### src/rtl/ram2p_cfg.sv
`default_nettype none
// ============================================================================
//  Module   : ram2p_cfg
//  Brief    : Two-port RAM (one write port, one read port, single clock) with
//             per-lane write enables, read latency of 0/1/2 cycles, a
//             selectable read-during-write policy, and a clear engine that
//             fills every word with INIT_VAL after reset or on request.
//  Revision : 1.0 - initial release
// ============================================================================
module ram2p_cfg #(
    parameter int             DW       = 18,
    parameter int             AW       = 7,
    parameter int             LW       = 9,
    parameter int             RD_LAT   = 1,
    parameter int             BYPASS   = 1,
    parameter logic [DW-1:0]  INIT_VAL = '0
) (
    input  logic                 clk,
    input  logic                 rst,
    input  logic                 wen,
    input  logic [AW-1:0]        wr_addr,
    input  logic [DW-1:0]        wr_data,
    input  logic [DW/LW-1:0]     wr_be,
    input  logic                 ren,
    input  logic [AW-1:0]        rd_addr,
    output logic [DW-1:0]        rd_data,
    output logic                 rd_valid,
    input  logic                 init_start,
    output logic                 init_busy
);

    localparam int DEPTH = 2**AW;
    localparam int NL    = DW / LW;

    // Reject configurations the datapath cannot represent.
    generate
        if (RD_LAT < 0 || RD_LAT > 2) begin : g_bad_rd_lat
            $error("ram2p_cfg: RD_LAT must be 0, 1 or 2");
        end
        if ((DW % LW) != 0) begin : g_bad_lane
            $error("ram2p_cfg: DW must be a multiple of LW");
        end
    endgenerate

    typedef enum logic [0:0] {
        ST_IDLE  = 1'b0,
        ST_CLEAR = 1'b1
    } state_t;

    state_t           state_q;
    logic [AW-1:0]    cnt_q;
    logic             busy_q;

    logic [DW-1:0]    mem_q [DEPTH];

    logic             wr_acc;
    logic             rd_acc;
    logic [DW-1:0]    mem_rd;

    // User traffic is only honoured once the clear engine has finished.
    assign wr_acc    = wen & ~busy_q;
    assign rd_acc    = ren & ~busy_q;
    assign mem_rd    = mem_q[rd_addr];
    assign init_busy = busy_q;

    // Clear engine: sweep every address once, then wait for a new request.
    always_ff @(posedge clk or posedge rst) begin
        if (rst) begin
            state_q <= ST_CLEAR;
            cnt_q   <= '0;
            busy_q  <= 1'b1;
        end else begin
            case (state_q)
                ST_CLEAR: begin
                    cnt_q <= cnt_q + 1'b1;
                    if (&cnt_q) begin
                        state_q <= ST_IDLE;
                        busy_q  <= 1'b0;
                    end
                end
                default: begin
                    if (init_start) begin
                        state_q <= ST_CLEAR;
                        cnt_q   <= '0;
                        busy_q  <= 1'b1;
                    end
                end
            endcase
        end
    end

    // Array write: the clear engine owns the port while busy, else lane writes.
    always_ff @(posedge clk) begin
        if (state_q == ST_CLEAR) begin
            mem_q[cnt_q] <= INIT_VAL;
        end else if (wr_acc) begin
            for (int i = 0; i < NL; i++) begin
                if (wr_be[i]) begin
                    mem_q[wr_addr][i*LW +: LW] <= wr_data[i*LW +: LW];
                end
            end
        end
    end

    generate
        if (RD_LAT == 0) begin : g_lat0
            // Asynchronous read; a same-cycle write lands on the next edge.
            assign rd_data  = mem_rd;
            assign rd_valid = rd_acc;
        end else begin : g_lat_reg
            logic [DW-1:0] rd_merge;
            logic [DW-1:0] s1_data_q;
            logic          s1_valid_q;

            // Write-first forwarding of enabled lanes on a same-address hit.
            always_comb begin
                rd_merge = mem_rd;
                if (BYPASS != 0 && wr_acc && (wr_addr == rd_addr)) begin
                    for (int i = 0; i < NL; i++) begin
                        if (wr_be[i]) begin
                            rd_merge[i*LW +: LW] = wr_data[i*LW +: LW];
                        end
                    end
                end
            end

            // First output stage: capture on accept, hold otherwise.
            always_ff @(posedge clk or posedge rst) begin
                if (rst) begin
                    s1_data_q  <= '0;
                    s1_valid_q <= 1'b0;
                end else begin
                    s1_valid_q <= rd_acc;
                    if (rd_acc) begin
                        s1_data_q <= rd_merge;
                    end
                end
            end

            if (RD_LAT == 2) begin : g_lat2
                logic [DW-1:0] s2_data_q;
                logic          s2_valid_q;

                // Second output stage for timing; same hold-on-idle behaviour.
                always_ff @(posedge clk or posedge rst) begin
                    if (rst) begin
                        s2_data_q  <= '0;
                        s2_valid_q <= 1'b0;
                    end else begin
                        s2_valid_q <= s1_valid_q;
                        if (s1_valid_q) begin
                            s2_data_q <= s1_data_q;
                        end
                    end
                end

                assign rd_data  = s2_data_q;
                assign rd_valid = s2_valid_q;
            end else begin : g_lat1
                assign rd_data  = s1_data_q;
                assign rd_valid = s1_valid_q;
            end
        end
    endgenerate

endmodule
`default_nettype wire

### config.mk
export PLATFORM = asap7
export DESIGN_NAME = ram2p_cfg
export DESIGN_NICKNAME = d
export VERILOG_FILES = /design/src/rtl/ram2p_cfg.sv
export SDC_FILE = /design/constraint.sdc
export NUM_CORES = 2
export LEC_CHECK = 0
export BUFFER_PORTS_ARGS = -buffer_cell BUFx2_ASAP7_75t_R
export CAP_MARGIN = 20
export CELL_PAD_IN_SITES_DETAIL_PLACEMENT = 0
export CELL_PAD_IN_SITES_GLOBAL_PLACEMENT = 1
export CORE_MARGIN = 1
export CORE_UTILIZATION = 51
export CORNER = BC
export DETAILED_ROUTE_END_ITERATION = 8
export PLACE_DENSITY = 0.91
export SLEW_MARGIN = 30
export SYNTH_ARGS = -nofsm -noshare
export SYNTH_HDL_FRONTEND = slang
export SYNTH_SLANG_ARGS = --single-unit
### constraint.sdc
# times in ps, capacitances in fF
create_clock -name clk -period 320 [get_ports clk]
set_input_delay 16 -clock clk [delete_from_list [all_inputs] [get_ports clk]]
set_output_delay 16 -clock clk [all_outputs]
set_load 0.5 [all_outputs]
==> flow_summary.json <==
{
  "status": "finished, final reports clean",
  "r2r-end": "mem_q[118][3]$_DFFE_PP_",
  "maxCapViolations": 0,
  "synth_ff_type": "DFFHQNx1",
  "drtPass1Iterations": 5,
  "syn_avg_cell_area_um2": 0.130,
  "numCtsBuffers": 114,
  "start_kind": "register",
  "overflow": 0,
  "drt-vias-per-instance": 8.92,
  "crit_end": "mem_q[118][3]$_DFFE_PP_",
  "fmax_ghz": 3.16,
  "clkPwrFrac_pct": 22.2,
  "slew_viol_final": 0,
  "layout_commonest_cell": "DFFHQNx1",
  "grt_setup_unrepaired": "false",
  "powerDensity_nw_per_um2": 27600,
  "drc_errors": 0,
  "yosys_warnings": 1,
  "grt_pass1_vias": 99500,
  "critical_path_arrival_ps": 395,
  "final_cell_mix": "DFFHQNx1, AO21x1, OA21x2",
  "synth-seq-area-share_pct": 42.1,
  "cts_tree": "built",
  "clock_latency_ps": 101,
  "p_leak_nw": 1130,
  "cts_root_buffer": "BUFx16f",
  "p_switching_mw": 13.1,
  "yosysTopAreaCell": "DFFHQNx1",
  "period_minus_slack_ps": 316,
  "clockBufferDepth": 3,
  "gp_congestion": 0.618,
  "p_sw_share_pct": 28.1,
  "row_count": 208,
  "rr_worst_depth": 7,
  "worst_slew_margin_rel_pct": 39.0,
  "core_um2": 3160,
  "wl_mm": 40.7,
  "final_nets": 12200,
  "crit_required_ps": 399,
  "finalCoreUtilization_pct": 53.3,
  "dieArea_um2": 3410,
  "synthSimpleGateAreaFrac_pct": 18.5,
  "syn_area_um2": 1620,
  "drive_gt1_share_pct": 33.9,
  "synth_comb_area_leader": "compound AO/OA/AOI/OAI gates",
  "clock_sinks": 2332,
  "cellInternalPower_mw": 33.4,
  "worstSetupPathType": "register to register",
  "diodes": 0,
  "synth-xor-area-share_pct": 0.0593,
  "synth_top_area_share_pct": 41.4,
  "cp-startpoint": "state_q$_DFF_PP1_",
  "grt_use_total_pct": 13.7,
  "synth_compound_area_share_pct": 31.3,
  "hpwl_mm": 26.6,
  "multi_input_area_um2": 810,
  "tns_ps": 0,
  "synth.distinct_cells": 51,
  "worstReg2RegStart": "state_q$_DFF_PP1_",
  "die_w_um": 58.4,
  "areaGrowthSynthToFinish_pct": 3.84,
  "grt_start_max_net_pins": 81,
  "fillers": 14600,
  "power_frac_comb_pct": 32.3,
  "vias": 115000,
  "portBuffers": 58,
  "power.total_mw": 46.5,
  "r2r_setup_slack_ps": 4,
  "finalSetupViolCount": 0,
  "end_kind": "register",
  "max_slew.worst_pin.slew_ps": 195,
  "fin_skew_ps": 17.0,
  "async_flop_share_pct": 1.20,
  "initial_core_util_pct": 51.3,
  "hold_slack_ps": 18.5,
  "syn_inst": 12500,
  "period_share_pct": 98.8,
  "finalHoldViolations": 0,
  "final_antenna_net_count": 0,
  "post_cts_resized": 0,
  "crit_fanout": 27,
  "wire_per_inst_um": 3.16,
  "postCtsSetupBuffers": 0,
  "clk_pin_slew_ps": 15,
  "grt_pass1_wl_mm": 59.2,
  "ys_ff_latch": 2332,
  "io_pins": 59,
  "synth_adder_area_share_pct": 0,
  "drt_iter0_markers": 3045,
  "hold_depth": 6,
  "min_path_type": "input pin to register",
  "seq_area_um2": 682,
  "ir_worst_vdd_v": 0.0117,
  "htree_levels": 3,
  "synthTopCellsByArea": "DFFHQNx1, OA21x2, AO21x1, NAND2x1, OA211x2",
  "die_h_um": 58.4,
  "seqPwrFrac_pct": 45.5
}
-- cell usage after synthesis (all sizes together), types with 2 or more instances --
library cell and number:
AND2 296, AND3 37, AND4 7, AND5 3, AO21 1836, AO211 3, AO22 7, AO221 61
AO222 7, AO31 8, AO32 33, AO33 18, AOI21 11, AOI211 109, AOI22 2, BUF 1152
DFFASRHQN 28, DFFHQN 2304, INV 831, NAND2 1823, NOR2 851, NOR3 2, OA21 1768, OA211 749
OA22 15, OA221 29, OA33 86, OAI21 133, OAI22 5, OR2 181, OR3 21, OR4 68
OR5 3, XNOR2 6
-- area by class of cell --
cell class	count	share of cell area (%)
tie	28	0.0727
clock inverter	36	0.270
multi-input combinational	8181	48.1
clock buffer	179	3.89
sequential	2332	40.5
timing repair buffer	650	3.90
tap	626	1.08
inverter	831	2.17
-- sequential cells by signal (all words and copies together) (netlist names) --
signal	count
init_busy	1
cnt_q	7
rd_data	18
mem_q	2304
rd_valid	1
state_q	1
-- what timing repair did --
action                                  in CTS  in global routing
endpoints found under the setup margin       0                  0
endpoints found under the hold margin     1390                  0
hold buffers                               150                  0
-- logic make-up after synthesis --
| kind of cell | after synthesis |
|---|---|
| and+or+nand+nor | 3293 |
| xor gates and xnor gates | 6 |
| buffers and inverters | 1983 |
| DFF | 2332 |
| AOI/OAI and AO/OA | 4882 |
| other | 1 |
-- power groups by stage --
stage	logic (mW)	registers (mW)	clock network (mW)
after detailed placement	14.7	21.6	0
after global placement	14.5	21.5	0
final	15.0	21.2	10.3
after CTS	14.9	21.2	10.3
after floorplan	13.5	21.3	0
after global routing	15.6	21.4	10.6
-- routing by layer --
layer	vias up	wire (um)	global-route usage (%)
M1	41500	-	-
M2	63600	14000	32.3
M3	8872	19600	28.0
M4	783	6000	4.15
M5	61	974	2.12
M6	4	103	0.236
M7	-	7	0.0241
-- stage by stage --
| stage | instance area, um2 | std cells | setup slack [ps] |
|---|---|---|---|
| CTS | 1680 | 12900 | 17.5 |
| detailed placement | 1600 | 12500 | -22.0 |
| global route | 1680 | 12900 | 4.67 |
| global placement | 1600 | 12500 | -26.2 |
| floorplan | 1620 | 12500 | 61.2 |
| finish | 1680 | 12900 | 3.90 |
-- worst min path at each step --
stage	from	endpoint	slack [ps]
after floorplan	init_start	init_busy$_DFFE_PP1P_	19
final	wr_be[0]	rd_data[5]$_DFFE_PP0P_	18
after global placement	mem_q[8][9]$_DFFE_PP_	mem_q[8][9]$_DFFE_PP_	38
after detailed placement	rst	rd_data[14]$_DFFE_PP0P_	30
after CTS	wr_data[6]	mem_q[20][6]$_DFFE_PP_	0.2
after global routing	rd_addr[2]	rd_data[4]$_DFFE_PP0P_	12
-- worst max-delay path, stage by stage, from the launching register on --
cell	delay, ps
DFFASRHQNx1	51
BUFx3	25
INVx1	22
AO32x1	38
AND2x2	25
BUFx6f	18
NAND2x1	64
OA21x2	27
Power figures use the tool's default switching activity.
